### src/rtl/pipeline_hazard_ctrl.sv
// rtl/pipeline_hazard_ctrl.sv - IF/ID and PC hazard controller with stall/flush counters
module pipeline_hazard_ctrl #(
  parameter int FLUSH_CYCLES = 1,
  parameter int IMEM_TIMEOUT = 64,
  parameter int CNT_W        = 16
) (
  input  logic             i_clk,
  input  logic             i_reset,
  input  logic [4:0]       i_ifid_rs,
  input  logic [4:0]       i_ifid_rt,
  input  logic             i_ifid_uses_rt,
  input  logic             i_idex_mem_read,
  input  logic [4:0]       i_idex_rt,
  input  logic             i_ex_branch_taken,
  input  logic             i_imem_ready,
  input  logic             i_dmem_busy,
  output logic             o_pc_write,
  output logic             o_ifid_enable,
  output logic             o_ifid_flush,
  output logic             o_idex_bubble,
  output logic             o_pipe_freeze,
  output logic             o_fetch_timeout,
  output logic [CNT_W-1:0] o_stall_cycles,
  output logic [CNT_W-1:0] o_flush_events
);

  localparam int FC_W = (FLUSH_CYCLES > 1) ? $clog2(FLUSH_CYCLES + 1) : 1;
  localparam int WT_W = (IMEM_TIMEOUT > 1) ? $clog2(IMEM_TIMEOUT + 1) : 1;

  typedef enum logic [1:0] {S_RUN, S_FLUSH, S_FETCH_WAIT} state_t;

  state_t           r_state;
  logic [FC_W-1:0]  r_flush_cnt;
  logic [WT_W-1:0]  r_wait_cnt;
  logic             r_fetch_timeout;
  logic [CNT_W-1:0] r_stall_cycles;
  logic [CNT_W-1:0] r_flush_events;

  logic            w_load_use;
  logic            w_redirect;
  logic            w_in_flush;
  logic            w_lu_stall;
  logic            w_fetch_wait;
  logic [WT_W-1:0] w_wait_next;

  assign w_load_use = i_idex_mem_read && (i_idex_rt != 5'd0) &&
                      ((i_idex_rt == i_ifid_rs) || (i_ifid_uses_rt && (i_idex_rt == i_ifid_rt)));

  // A redirect is refused during FLUSH because EX then only holds bubbles.
  assign w_redirect   = !i_dmem_busy && i_ex_branch_taken && (r_state != S_FLUSH);
  assign w_in_flush   = !i_dmem_busy && (r_state == S_FLUSH);
  assign w_lu_stall   = !i_dmem_busy && !w_redirect && !w_in_flush && w_load_use &&
                        ((r_state == S_RUN) || i_imem_ready);
  assign w_fetch_wait = !i_dmem_busy && !w_redirect && !w_in_flush && !w_lu_stall && !i_imem_ready;

  assign w_wait_next = (r_state != S_FETCH_WAIT) ? WT_W'(1) :
                       (r_wait_cnt == WT_W'(IMEM_TIMEOUT)) ? r_wait_cnt : r_wait_cnt + WT_W'(1);

  always_comb begin
    o_pc_write    = 1'b0;
    o_ifid_enable = 1'b0;
    o_ifid_flush  = 1'b0;
    o_idex_bubble = 1'b0;
    o_pipe_freeze = 1'b0;
    if (i_reset) begin
      o_ifid_flush  = 1'b1;
      o_idex_bubble = 1'b1;
    end else if (i_dmem_busy) begin
      o_pipe_freeze = 1'b1;
    end else if (w_redirect || w_in_flush) begin
      o_pc_write    = 1'b1;
      o_ifid_enable = 1'b1;
      o_ifid_flush  = 1'b1;
      o_idex_bubble = 1'b1;
    end else if (w_lu_stall) begin
      o_idex_bubble = 1'b1;
    end else if (w_fetch_wait) begin
      o_ifid_enable = 1'b1;
      o_ifid_flush  = 1'b1;
    end else begin
      o_pc_write    = 1'b1;
      o_ifid_enable = 1'b1;
    end
  end

  always_ff @(posedge i_clk) begin
    if (i_reset) begin
      r_state         <= S_RUN;
      r_flush_cnt     <= '0;
      r_wait_cnt      <= '0;
      r_fetch_timeout <= 1'b0;
      r_stall_cycles  <= '0;
      r_flush_events  <= '0;
    end else begin
      if (!o_pc_write && (r_stall_cycles != {CNT_W{1'b1}}))
        r_stall_cycles <= r_stall_cycles + CNT_W'(1);
      if (w_redirect) begin
        if (r_flush_events != {CNT_W{1'b1}})
          r_flush_events <= r_flush_events + CNT_W'(1);
        r_wait_cnt <= '0;
        if (FLUSH_CYCLES > 1) begin
          r_state     <= S_FLUSH;
          r_flush_cnt <= FC_W'(FLUSH_CYCLES - 1);
        end else begin
          r_state <= S_RUN;
        end
      end else if (w_in_flush) begin
        r_flush_cnt <= r_flush_cnt - FC_W'(1);
        if (r_flush_cnt == FC_W'(1))
          r_state <= S_RUN;
      end else if (w_fetch_wait) begin
        r_state    <= S_FETCH_WAIT;
        r_wait_cnt <= w_wait_next;
        if (w_wait_next == WT_W'(IMEM_TIMEOUT))
          r_fetch_timeout <= 1'b1;
      end else if (!i_dmem_busy) begin
        r_state    <= S_RUN;
        r_wait_cnt <= '0;
      end
    end
  end

  assign o_fetch_timeout = r_fetch_timeout;
  assign o_stall_cycles  = r_stall_cycles;
  assign o_flush_events  = r_flush_events;

endmodule

### config.mk
export PLATFORM = asap7
export DESIGN_NAME = pipeline_hazard_ctrl
export DESIGN_NICKNAME = d
export VERILOG_FILES = /design/src/rtl/pipeline_hazard_ctrl.sv
export SDC_FILE = /design/constraint.sdc
export NUM_CORES = 1
export LEC_CHECK = 0
export BUFFER_PORTS_ARGS = -buffer_cell BUFx2_ASAP7_75t_R
export CELL_PAD_IN_SITES_DETAIL_PLACEMENT = 0
export CELL_PAD_IN_SITES_GLOBAL_PLACEMENT = 1
export CORE_ASPECT_RATIO = 0.6
export CORE_MARGIN = 1.5
export CORE_UTILIZATION = 40
export CORNER = TC
export CTS_BUF_LIST = BUFx8_ASAP7_75t_R
export CTS_CLUSTER_SIZE = 10
export DETAILED_ROUTE_END_ITERATION = 10
export PLACE_DENSITY = 0.78
export SLEW_MARGIN = 20
export SYNTH_ARGS = -nofsm -noshare
export SYNTH_HDL_FRONTEND = slang
export SYNTH_SLANG_ARGS = --single-unit
### constraint.sdc
# times in ps, capacitances in fF
create_clock -name i_clk -period 1020 [get_ports i_clk]
set_clock_uncertainty 15 [all_clocks]
set_input_delay 204 -clock i_clk [delete_from_list [all_inputs] [get_ports i_clk]]
set_output_delay 204 -clock i_clk [all_outputs]
set_load 10 [all_outputs]
* Word-level counts from Yosys, hierarchy flattened
Cells that the tools add are included.
Widths: inputs -> output; s select.
** Storage, ports and cells
- Register bits :: 43
- Latch bits :: 0
- Bits in writable memories :: 0
- ROM bits :: 0
- Output and inout port bits :: 38
- Word-level logic and storage cells :: 82
- Memories kept :: 0
** Cells by class
- Add/subtract/negate cells :: 4
- Multiply operators :: 0
- Divide/modulo/power cells :: 0
- $lt $le $gt $ge :: 0
- Eq/ne operators :: 12
- Shifts and indexed selects :: 0
- Muxes and demuxes :: 28
- Bitwise operators :: 2
- Reduce and logical (&&, ||, !) cells :: 30
** Operators with widths (number)
- $add 16x1->16 const B :: 2
- $ne 16x16->1 const B :: 2
- $mux 7 :: 4
- $mux 1 :: 20
- $eq 7x7->1 const B :: 2
- $logic_and 1x1->1 :: 13
- $eq 5x5->1 :: 2
- $mux 2 :: 4
- $reduce_and 2->1 :: 4
- $add 7x1->7 const B :: 1
- $logic_not 1->1 :: 6
- $reduce_bool 5->1 :: 1
- $ne 2x1->1 const B :: 2
- $ne 2x2->1 const B :: 2
- $reduce_and 4->1 :: 1
- $logic_or 1x1->1 :: 3
- $ne 3x1->1 const B :: 1
- $eq 2x1->1 const B :: 1
- $logic_not 2->1 :: 1
- $not 1->1 :: 2
- $reduce_or 2->1 :: 1
- $sub 1x1->1 const B :: 1

* Longest topological paths before layout
Gate-level depths: netlist of the first run.
- Depth after elaboration :: 18
- Gate-level depth with buffers :: 8
- Gate-level depth less buffers :: 7

* Worst setup path before layout of the first run
No wires, ideal clock.
- Kind :: input to output
- Start :: in i_idex_rt[0]
- End :: out o_ifid_flush
- Arrival time :: 386.6 ps
- Required time :: 801.0 ps
- Setup slack :: 414.4 ps
- Stages :: 6
- Path buffers :: 0
- Cells stage by stage :: XNOR2x2 AND5x1 AO21x1 AO21x1 NOR3x1 OR2x2
** On the way
- Cells in the longest elaborated chain, start to end :: 14
- Elaborated cells between the ends (all ways) :: 17
- Those cells by class :: 2 x eq/ne; 5 x mux; 10 x reduce/logical
** RTL lines
- start: declaration :: RTL line 13 : input logic [4:0] i_idex_rt,
- $eq 5x5->1 :: RTL line 47 : ((i_idex_rt == i_ifid_rs) || (i_ifid_uses_rt && (i_idex_rt == i_ifid_rt)));
- $logic_and 1x1->1 :: RTL line 47
- $logic_or 1x1->1 :: RTL line 47
- $logic_and 1x1->1 * :: RTL line 46 : assign w_load_use = i_idex_mem_read && (i_idex_rt != 5'd0) &&
- $logic_and 1x1->1 * (2 in series) :: RTL line 52 : assign w_lu_stall = !i_dmem_busy && !w_redirect && !w_in_flush && w_load_use &&
- $logic_not 1->1 :: RTL line 54 : assign w_fetch_wait = !i_dmem_busy && !w_redirect && !w_in_flush && !w_lu_stall && !i_imem_ready;
- $logic_and 1x1->1 (2 in series) :: RTL line 54
- $mux 1 :: RTL line 77 : end else if (w_fetch_wait) begin
- $mux 1 * :: RTL line 75 : end else if (w_lu_stall) begin
- $mux 1 * :: RTL line 70 : end else if (w_redirect || w_in_flush) begin
- $mux 1 * :: RTL line 68 : end else if (i_dmem_busy) begin
- $mux 1 * :: RTL line 65 : if (i_reset) begin
- end: declaration :: RTL line 19 : output logic o_ifid_flush,
Every way passes the cells marked *; elsewhere a longest branch is shown, timed or not.

* Final worst setup path of the first run
- Start :: in i_idex_rt[1]
- End :: out o_pc_write
** On the way
- Cells in the longest elaborated chain, start to end :: 14
- Elaborated cells between the ends (all ways) :: 17
- Those cells by class :: 2 x eq/ne; 5 x mux; 10 x reduce/logical
** RTL lines
- $eq 5x5->1 :: RTL line 47
- $logic_and 1x1->1 :: RTL line 47
- $logic_or 1x1->1 :: RTL line 47
- $logic_and 1x1->1 * :: RTL line 46
- $logic_and 1x1->1 * (2 in series) :: RTL line 52
- $logic_not 1->1 :: RTL line 54
- $logic_and 1x1->1 (2 in series) :: RTL line 54
- $mux 1 :: RTL line 77
- $mux 1 * :: RTL line 75
- $mux 1 * :: RTL line 70
- $mux 1 * :: RTL line 68
- $mux 1 * :: RTL line 65
- end: declaration :: RTL line 17 : output logic o_pc_write,
Marks and branches as above.

==> metrics.md, run 1 <==
| Metric | Value |
|---|---|
| Crit end category | `output port` |
| Core Util, Final | `48.2%` |
| Reg2Reg Capture Point | `o_stall_cycles[12]` |
| Routed Antenna Nets | `0` |
| Share of layout cells above drive strength 1 | `34.2%` |
| R2R depth | `6` |
| Die area | `153 µm²` |
| Gpl congestion | `between 0.5 and 0.6` |
| Fin. Hold Viols | `0` |
| Status | `finished clean` |
| DPL Wire Length | `553 µm` |
| GRT Util Overall | `between 5 and 6%` |
| Worst Hold Class | `reg2reg` |
| Hold Path Sink | `o_stall_cycles[12]` |
| Synth area leaders | `DFFHQNx1, AO21x1, INVx1, XNOR2x2, AND3x1` |
| Setup CP Type | `in2out` |
| Leak | `~0.037 µW` |
| Buffer count from post-CTS setup fixing | `0` |
| Power Density | `roughly 2500 nW/µm²` |
| Syn_nets | `307` |
| Async SR Flop Fraction | `0%` |
| # diodes | `0` |
| Largest stage delay, worst path | `99 ps` |
| CP max-delay cell | `AO21x1` |
| Fill count | `449` |
| Fin crit share | `74.3%` |
| FF-to-FF setup slack | `624 ps` |
| Vias post-DR | `2645` |
| Hold_sp | `o_stall_cycles[12]` |
| Vias in the first global route | `2373` |
| First-pass GRT wire length | `1.13 mm` |
| Root Buffer | `BUFx8` |
| Buffers on Ports | `59` |
| Die width | `15.0 µm` |
| Final net count | `361` |
| Max IR drop VDD | `0.719 mV` |
| Resized Gates After CTS | `0` |
| Largest fanout on the critical path | `23` |
| Clock buffer depth | `2` |
| Final Max Tran Viols | `0` |
| Unique cell type count in the Yosys netlist | `26` |
| Startpoint Class | `input port` |
| Total grt overflow | `0` |
| DRC Markers | `0` |
| #FFs+latches synth | `41` |
| Largest net degree at the start of global routing | `30` |
| Unrepaired setup endpoints after global routing | `no` |
| Critical Path AT | `539 ps` |
| Cts hold-fix bufs | `0` |
| CTS Buf Count | `5` |
| CTS tree | `built` |
| M3 wire length | `269 µm` |
| Sink Count | `41` |
| Final setup viols | `0` |
| Commonest cells post-synth | `INVx1, DFFHQNx1, AO21x1, AND3x1, OR3x1` |
| Synth Cell Area | `34.6 µm²` |
| Avg WL per Cell | `around 1.8 µm` |
| Area of the multi-input gates | `19.6 µm²` |
| Mapped Avg Cell Area | `0.121 µm²` |
| Total wire length | `~720 µm` |
| # IOs | `60` |
| FP Rows | `26` |
| Worst Hold Depth | `1` |
| Reg-to-Reg Start | `r_state[1]` |
| Yosys top cell by area | `DFFHQNx1` |
| Maximum clock frequency | `1320 MHz` |
| Register area | `12.0 µm²` |
| Synthesized instance count | `285` |
| Initial core utilization | `41.1%` |
| CP bufs+invs | `3` |
| DR vias/cell | `slightly below 7` |
| Drt first pass iters | `5` |
| Register area share after synthesis | `approximately 35%` |
| Clk Latency, worst-skew pair | `48 ps` |
| Total Neg Setup Slack | `0 ps` |
| Max-slew headroom | `38.2%` |
| Total of max-cap violations | `0` |
| CTS H-tree lvls | `2` |
| Critical path's top delay family | `buffers and inverters` |
| Most common cell in the netlist | `INVx1` |
| Drt initial violations | `57` |
| Die Y | `10.2 µm` |
| Area grow syn2layout | `17.3%` |
| Ys flop type | `DFFHQNx1` |
| M2 Wirelength | `around 330 µm` |
| Crit-path cells | `BUFx2, XNOR2x2, AND5x1, AO21x1, AO21x1, INVx1, BUFx2` |
| Minimum clock period | `758 ps` |
| Yosys top cell area share | `34.6%` |
| Critical path required time | `801 ps` |
| Core area | `between 80 and 90 µm²` |
| Least-Margin Pin Slew | `198 ps` |
| Wire length on M4 | `99 µm` |
| Count of warnings emitted by yosys | `1` |
| Worst-path clk slew | `roughly 16 ps` |
[where the power goes]
group / total [µW] / leakage, µW / switching, µW / internal [µW]
Combinational: 13.8 / 0.0263 / 8.02 / 5.73
Clock: 36.9 / 0.00153 / 16.4 / 20.5
Sequential: 49.0 / 0.00899 / 0.573 / 48.4
Total: 99.7 / 0.0368 / 25.0 / 74.6
[worst max path at each step]
stage | startpoint | end | depth (start not counted)
4_1_cts | i_idex_rt[0] | o_pc_write | 7
6_report | i_idex_rt[1] | o_pc_write | 7
5_1_grt | i_idex_rt[1] | o_pc_write | 7
3_5_place_dp | i_idex_rt[0] | o_pc_write | 7
3_3_place_gp | i_idex_rt[0] | o_pc_write | 7
2_1_floorplan | i_idex_rt[0] | o_ifid_flush | 6
[per-stage QoR]
| stage | setup WS, ps | hold WS, ps | power [µW] | std cells | instance area [µm²] |
|---|---|---|---|---|---|
| finish | 262 | 44.2 | 99.7 | 391 | 40.6 |
| global route | 251 | 48.7 | 103 | 391 | 40.6 |
| CTS | 264 | 43.7 | 101 | 391 | 40.6 |
| detailed placement | 264 | 43.0 | 64.5 | 384 | 39.4 |
| global placement | 269 | 43.3 | 64.4 | 384 | 39.4 |
| floorplan | 414 | 39.4 | 61.1 | 285 | 34.6 |
[metal layers]
layer  global-route usage (%)  vias up  share of wire, %
M2                       13.8     1356                46
M3                       8.97      177                38
M6                          0        0                 0
M4                       3.77       29                14
M7                          0        -                 0
M1                          -     1083                 -
M5                       1.65        0               2.8
[sequential cells by signal, summed over array words and instances (netlist names)]
signal and cells:
o_fetch_timeout 1, o_flush_events 16, o_stall_cycles 16, r_state 1
r_wait_cnt 7
[worst register-to-register path, delay by kind of cell, from the launching register on]
| kind | cells | stage delay [ps] |
|---|---|---|
| buffers and inverters | 1 | 67 |
| flip-flops | 1 | 65 |
| AND/OR/NAND/NOR | 3 | 125 |
| AO/OA/AOI/OAI | 2 | 112 |
[layout by cell type (no fill, tap or decap)]
cell | Yosys | routed
AND2x2 | 8 | 8
AND2x4 | 1 | 1
NOR3x1 | 8 | 8
BUFx8 | 0 | 6
AO31x2 | 5 | 5
BUFx2 | 10 | 59
AOI211x1 | 2 | 2
OR3x1 | 16 | 16
INVx1 | 48 | 48
OR4x1 | 8 | 8
NOR2x1 | 12 | 12
DFFHQNx1 | 41 | 41
AO21x1 | 27 | 27
INVx4 | 0 | 1
OR2x2 | 11 | 11
XNOR2x2 | 12 | 12
AND5x1 | 5 | 5
AND4x1 | 10 | 10
NAND2x1 | 14 | 14
OAI21x1 | 1 | 1
AND3x1 | 19 | 19
AOI21x1 | 4 | 4
OR5x1 | 5 | 5
OA21x2 | 8 | 8
AO32x1 | 3 | 3
OA211x2 | 5 | 5
[cells by family (layout without fill, tap and decap cells)]
family / count (synthesis) / after routing / synth area share, %
DFF: 41 / 41 / 34.6
AOI/OAI and AO/OA: 55 / 55 / 18.0
and+or+nand+nor: 117 / 117 / 33.1
xor gates and xnor gates: 12 / 12 / 5.56
buffers and inverters: 60 / 114 / 8.85
[cell type report]
cell class              instances  share of cell area (%)
inverters                      48                    5.17
repair buffers                 59                    10.6
well taps                      52                    3.74
flip-flops and latches         41                    29.5
clock inverters                 1                   0.216
clock buffers                   6                    2.59
multi-input cells             184                    48.2
(Power assumes the default switching activity.)
==> run 2: changes to the inputs <==
- CORE_UTILIZATION: 40 -> 39
- PLACE_DENSITY: 0.78 -> 0.79
- clock period: 1020 -> 620 ps (I/O delays scaled with it)
==> run 2 against run 1 <==
  * Setup slack worse by 140 ps
  * Non-clock buffer count is 2 higher
  * Wire length is 3.2% higher
  * Hold slack worse by 2.9 ps
  * Sequential share of layout area is 0.13 points lower
  * Design area is 0.43% higher
  * Clock power is 64% higher
  * Critical endpoint is now o_ifid_flush
==> metrics.md, run 2 (same netlist as run 1, synthesis figures left out) <==
| Metric | Value |
|---|---|
| Status | `finished clean` |
| Area grow syn2layout | `17.8%` |
| Initial core utilization | `40.7% (-0.37 points)` |
| Vias post-DR | `2699 (+2.0%)` |
| Fill count | `434 (-3.3%)` |
| GRT Util Overall | `5.68% (-0.061 points)` |
| Share of layout cells above drive strength 1 | `34.8% (+0.58 points)` |
| Routed Antenna Nets | `0 (unchanged)` |
| Worst Hold Class | `reg2reg` |
| Commonest non-fill, non-tap cells in the layout | `BUFx2, INVx1, DFFHQNx1` |
| Setup crit start | `i_idex_rt[1]` |
| Final net count | `363 (+0.55%)` |
| Max-slew headroom | `65.2% (+27 points)` |
| Max IR drop VDD | `1.19 mV (+65%)` |
| Leak | `0.0370 µW (+0.58%)` |
| Gpl congestion | `0.551 (-2.4%)` |
| Resized Gates After CTS | `0 (unchanged)` |
| Final Max Tran Viols | `0 (unchanged)` |
| Post-placement cell area | `39.6 µm² (+0.44%)` |
| Startpoint Class | `input port` |
| Root Buffer | `BUFx8` |
| Fin crit share | `79.6%` |
| # diodes | `0 (unchanged)` |
| CTS H-tree lvls | `2 (unchanged)` |
| Die Y | `10.3 µm (+0.90%)` |
| M2 Wirelength | `329 µm (+0.61%)` |
| Setup CP Type | `in2out` |
| Cts hold-fix bufs | `0 (unchanged)` |
| Worst-path clk slew | `17 ps (about the same)` |
| R2R depth | `6 (unchanged)` |
| M3 wire length | `282 µm (+4.8%)` |
| DRC Markers | `0 (unchanged)` |
| Drt first pass iters | `3 (-2)` |
| Total grt overflow | `0 (unchanged)` |
| Area of the multi-input gates | `19.6 µm² (unchanged)` |
| FF-to-FF setup slack | `244 ps (-380 ps)` |
| First-pass GRT wire length | `1.16 mm (+2.7%)` |
| DPL Wire Length | `581 µm (+5.0%)` |
| Maximum clock frequency | `a little over 2000 MHz` |
| Register area | `12.0 µm² (unchanged)` |
| CTS Buf Count | `5 (unchanged)` |
| Total of max-cap violations | `0 (unchanged)` |
| Crit end category | `output port` |
| Wire length on M4 | `113 µm (+14%)` |
| Core area | `84.9 µm² (+0.90%)` |
| Largest fanout on the critical path | `4 (-83%)` |
| Critical Path End | `o_ifid_flush` |
| Reg-to-Reg Start | `o_stall_cycles[2]` |
| Buffers on Ports | `59 (unchanged)` |
| Sink Count | `41 (unchanged)` |
| DR vias/cell | `6.85 (+1.3%)` |
| Buffer count from post-CTS setup fixing | `0 (unchanged)` |
| Final setup viols | `0 (unchanged)` |
| Minimum clock period | `494 ps` |
| Avg WL per Cell | `1.88 µm (+2.4%)` |
| Power Density | `4020 nW/µm² (+64%)` |
| FP Rows | `26 (unchanged)` |
| Critical Path AT | `355 ps (-184 ps)` |
| Total Neg Setup Slack | `0 ps (unchanged)` |
| Least-Margin Pin Slew | `112 ps (-86.4 ps)` |
| Die area | `156 µm² (+1.9%)` |
| Vias in the first global route | `2362 (-0.46%)` |
| Drt initial violations | `65 (+14%)` |
| Unrepaired setup endpoints after global routing | `no` |
| Most common cell after layout, fill and taps aside | `BUFx2` |
| Finished Cell Area | `40.8 µm² (+0.43%)` |
| CTS tree | `built` |
| Clk Latency, worst-skew pair | `49 ps (about the same)` |
| Total wire length | `740 µm (+3.2%)` |
| Largest net degree at the start of global routing | `23 (-23%)` |
| Fin. Hold Viols | `0 (unchanged)` |
| Clock buffer depth | `2 (unchanged)` |
| Reg2Reg Capture Point | `o_stall_cycles[3]` |
| Critical path required time | `481 ps (-320 ps)` |
| Die width | `15.2 µm (+1.0%)` |
| # IOs | `60 (unchanged)` |
==> run 2: how the worst min path moves through the flow <==
stage / end / from / slack (ps) / cells after the start
2_1_floorplan: o_stall_cycles[12] / o_stall_cycles[12] / 39 / 1
3_3_place_gp: o_stall_cycles[12] / o_stall_cycles[12] / 42 / 1
3_5_place_dp: o_stall_cycles[12] / o_stall_cycles[12] / 42 / 1
4_1_cts: o_stall_cycles[12] / o_stall_cycles[12] / 42 / 1
5_1_grt: o_stall_cycles[12] / o_stall_cycles[12] / 44 / 1
6_report: o_stall_cycles[12] / o_stall_cycles[12] / 41 / 1
==> run 2: layer usage <==
layer  GRT usage, %  part of all wire (%)
M7                0                     0
M6                0                     0
M5             1.04                   1.9
M4             4.30                    15
M3             8.54                    38
M2             14.3                    44
==> run 2: power breakdown <==
part	total, µW	switching (µW)	internal, µW
logic	23.1	13.4	9.66
clock network	60.5	30.5	30.0
registers	80.4	0.972	79.4
total	164	44.8	119
==> run 2: metrics by stage <==
step / total power [µW] / util, % / std cells / hold slack [ps] / worst slack, ps
2_1_floorplan: 101 / - / 285 / 39.4 / 174
3_3_place_gp: 106 / 46.7 / 386 / 41.6 / 128
3_5_place_dp: 106 / 46.7 / 386 / 41.9 / 126
4_1_cts: 165 / 48.0 / 394 / 42.0 / 125
5_1_grt: 168 / 48.0 / 394 / 43.9 / 119
6_report: 164 / 48.0 / 394 / 41.3 / 126
==> run 2: area by class of cell <==
class                           count  share of cell area, %
Multi-Input combinational cell    184                   48.0
Sequential cell                    41                   29.3
Timing Repair Buffer               61                   11.0
Inverter                           48                   5.15
Tap cell                           52                   3.72
Clock buffer                        5                   2.15
Clock inverter                      3                  0.644
==> run 2: critical path: stages <==
cell and delay, ps:
BUFx2 20, XNOR2x2 30, AND5x1 40, AO21x1 23, AO21x1 29, NOR3x1 25
OR2x2 28, BUFx2 35
==> run 3: changes to the inputs <==
- ABC_AREA: unset -> 1
- CORE_UTILIZATION: 39 -> 40
- PLACE_DENSITY: 0.79 -> 0.75
- clock period: 620 -> 515 ps (I/O delays scaled with it)
==> run 3 against run 2 <==
  * Critical endpoint unchanged
  * Cell count increased by 22%
  * Combinational power increased by 68%
  * Highest routed layer unchanged
  * Count of clock-buffer cells in the layout increased by 2
  * Synthesized area increased by 31%
  * Sequential cell count unchanged
  * Largest cell class unchanged
  * Largest power group unchanged
  * Synthesized cell count increased by 27%
  * Setup slack got worse by 50 ps
  * Core utilization decreased by 1.5 points
  * Via count increased by 9.1%
==> metrics.md, run 3 <==
| Metric | Value |
|---|---|
| # diodes | `0 (unchanged)` |
| Post-placement cell area | `50.4 µm² (+27%)` |
| Vias post-DR | `2945 (+9.1%)` |
| First-pass GRT wire length | `1.36 mm (+18%)` |
| GRT Util Overall | `5.64% (-0.037 points)` |
| Total power draw | `217 µW (+32%)` |
| #FFs+latches synth | `41 (unchanged)` |
| Die width | `16.7 µm (+10%)` |
| Area grow syn2layout | `13.9%` |
| Fin crit share | `85.2%` |
| M3 wire length | `349 µm (+24%)` |
| DRC Markers | `0 (unchanged)` |
| Synth Cell Area | `45.3 µm² (+31%)` |
| Wire length on M4 | `73 µm (-35%)` |
| Vias in the first global route | `2812 (+19%)` |
| Setup CP Type | `reg2out` |
| Reg-to-Reg Start | `o_stall_cycles[0]` |
| Synth area leaders | `DFFHQNx1, AOI21x1, NOR2x1, OAI21x1, NAND2x1` |
| Worst-path clk slew | `17 ps (about the same)` |
| Avg WL per Cell | `1.77 µm (-6.0%)` |
| Sink Count | `41 (unchanged)` |
| Synthesized instance count | `362 (+27%)` |
| Finished Cell Area | `51.7 µm² (+27%)` |
| Most common cell after layout, fill and taps aside | `BUFx2` |
| Die Y | `11.2 µm (+9.3%)` |
| Clk Latency, worst-skew pair | `48 ps (about the same)` |
| Clock network power share | `37.0% (about the same)` |
| Total Neg Setup Slack | `0 ps (unchanged)` |
| Largest net degree at the start of global routing | `23 (unchanged)` |
| Post-route setup slack | `76.0 ps (-50.3 ps)` |
| Critical path required time | `397 ps (-84 ps)` |
| M2 Wirelength | `400 µm (+22%)` |
| Gpl congestion | `0.527 (-4.4%)` |
| CTS H-tree lvls | `2 (unchanged)` |
| Psw | `59.9 µW (+34%)` |
| CTS tree | `built` |
| Commonest cells post-synth | `INVx1, DFFHQNx1, NOR2x1, NAND2x1, AOI21x1` |
| Setup crit start | `r_state[1]` |
| Ys flop type | `DFFHQNx1` |
| Sw Share | `27.7% (+0.31 points)` |
| Leak | `0.0469 µW (+27%)` |
| Largest stage delay, worst path | `74 ps (+34 ps)` |
| Minimum clock period | `439 ps` |
| Fin. Hold Viols | `0 (unchanged)` |
| Placed instance count | `473 (+23%)` |
| Count of warnings emitted by yosys | `1 (unchanged)` |
| Drt first pass iters | `2 (-1)` |
| Power Density | `4190 nW/µm² (+4.2%)` |
| Non-filler cells, final | `481 (+22%)` |
| Routed Antenna Nets | `0 (unchanged)` |
| Yosys top cell area share | `26.4% (-8.2 points)` |
| Internal power | `157 µW (+32%)` |
| Least-Margin Pin Slew | `132 ps (+20.8 ps)` |
| Final net count | `442 (+22%)` |
| Async SR Flop Fraction | `0% (unchanged)` |
| Hold_sp | `o_flush_events[13]` |
| Unrepaired setup endpoints after global routing | `no` |
| CTS Buf Count | `5 (unchanged)` |
| Drt initial violations | `59 (-9.2%)` |
| Worst Hold Class | `reg2reg` |
| Resized Gates After CTS | `0 (unchanged)` |
| Core area | `111 µm² (+31%)` |
| Maximum clock frequency | `2280 MHz` |
| Crit-path cells | `INVx3, NAND2x1, AND3x1, NAND2x1, INVx1, OAI21x1, NAND2x2, NAND2x1, BUFx2` |
| Die area | `188 µm² (+21%)` |
| Max-slew headroom | `58.7% (-6.5 points)` |
| # IOs | `60 (unchanged)` |
| Fill count | `616 (+42%)` |
| Comb pwr share | `18.0% (+3.9 points)` |
| Startpoint Class | `register` |
| DPL Wire Length | `677 µm (+16%)` |
| Status | `finished clean` |
| Largest fanout on the critical path | `7 (+3)` |
| Final setup viols | `0 (unchanged)` |
| FP Rows | `30 (+15%)` |
| Syn_nets | `384 (+25%)` |
| Initial core utilization | `40.8% (+0.085 points)` |
| Buffers on Ports | `59 (unchanged)` |
| CP max-delay cell | `DFFHQNx1` |
| Mapped Avg Cell Area | `0.125 µm² (+3.2%)` |
| Root Buffer | `BUFx8` |
| Commonest non-fill, non-tap cells in the layout | `BUFx2, INVx1, DFFHQNx1` |
| Crit end category | `output port` |
| Final Max Tran Viols | `0 (unchanged)` |
| Max IR drop VDD | `1.63 mV (+37%)` |
| Sequential power share | `45.0% (-4.0 points)` |
| Total wire length | `849 µm (+15%)` |
| Register area share after synthesis | `26.4% (-8.2 points)` |
| Share of layout cells above drive strength 1 | `38.2% (+3.4 points)` |
| Most common cell in the netlist | `INVx1` |
| Most frequent CP cell | `NAND2x1` |
| Place WS | `76.5 ps (-49.3 ps)` |
| DR vias/cell | `6.12 (-11%)` |
| Critical Path AT | `321 ps (-34 ps)` |
| Yosys top cell by area | `DFFHQNx1` |
| Buffer count from post-CTS setup fixing | `0 (unchanged)` |
| Total of max-cap violations | `0 (unchanged)` |
| Clock buffer depth | `2 (unchanged)` |
| Total grt overflow | `0 (unchanged)` |
| Unique cell type count in the Yosys netlist | `33 (+27%)` |
| Cts hold-fix bufs | `0 (unchanged)` |
[run 3: cell count changes in the layout (fill, tap and decap cells not counted), moves of 8 or more]
cell     previous run  this run
AND2x2              8        20
AND3x1             19         7
AND4x1             10         2
AO21x1             27         8
AOI21x1             4        33
NAND2x1            14        34
NAND2x2             0        12
NOR2x1             12        39
OAI21x1             1        27
OR2x2              11         0
OR3x1              16         3
XOR2x2              0        17
[run 3: final timing paths]
check,end,cells past startpoint,slack [ps]
max,o_ifid_flush,9,76
max reg2reg,o_stall_cycles[1],8,132
min reg2reg,o_flush_events[13],1,38
min,o_flush_events[13],1,38
[run 3: cell families (layout without fill, tap and decap cells)]
| kind of cell | Yosys count | in the layout | share of synthesized area [%] |
|---|---|---|---|
| flops | 41 | 41 | 26.4 |
| buf+inv | 70 | 129 | 9.39 |
| compound gates | 81 | 81 | 20.1 |
| simple gates | 139 | 139 | 33.1 |
| xor+xnor | 31 | 31 | 11.1 |
[run 3: worst max-delay path: cells and delay by family, from the launching register on]
family	cells	cell delay, ps
compound gates	1	23
buf+inv	3	70
flops	1	74
simple gates	5	101
[run 3: per-layer routing]
| layer | vias to the layer above | track usage, % | share of wire [%] |
|---|---|---|---|
| M2 | 1562 | 14.1 | 47 |
| M7 | - | 0 | 0 |
| M1 | 1236 | - | - |
| M3 | 114 | 9.46 | 41 |
| M5 | 0 | 1.42 | 2.9 |
| M6 | 0 | 0 | 0 |
| M4 | 33 | 2.66 | 8.6 |
[run 3: through the flow]
stage	hold slack, ps	util (%)
floorplan	36.5	-
global placement	38.0	45.3
detailed placement	38.6	45.3
CTS	38.7	46.5
global route	41.0	46.5
finish	38.4	46.5
[run 3: layout make-up]
class	instances	area, µm²	area share (%)
Multi-Input combinational cell	251	29.1	56.4
Inverter	59	2.97	5.76
Tap cell	60	1.75	3.39
Timing Repair Buffer	62	4.56	8.83
Clock buffer	7	1.22	2.37
Clock inverter	1	0.0583	0.113
Sequential cell	41	12.0	23.1
[run 3: power by group through the flow]
stage / registers (µW) / clock network [µW] / logic, µW
after CTS: 97.5 / 81.5 / 39.3
after global routing: 97.3 / 84.6 / 40.6
after detailed placement: 101 / 0 / 39.3
after global placement: 101 / 0 / 39.2
final: 97.4 / 80.2 / 38.9
after floorplan: 101 / 0 / 32.6
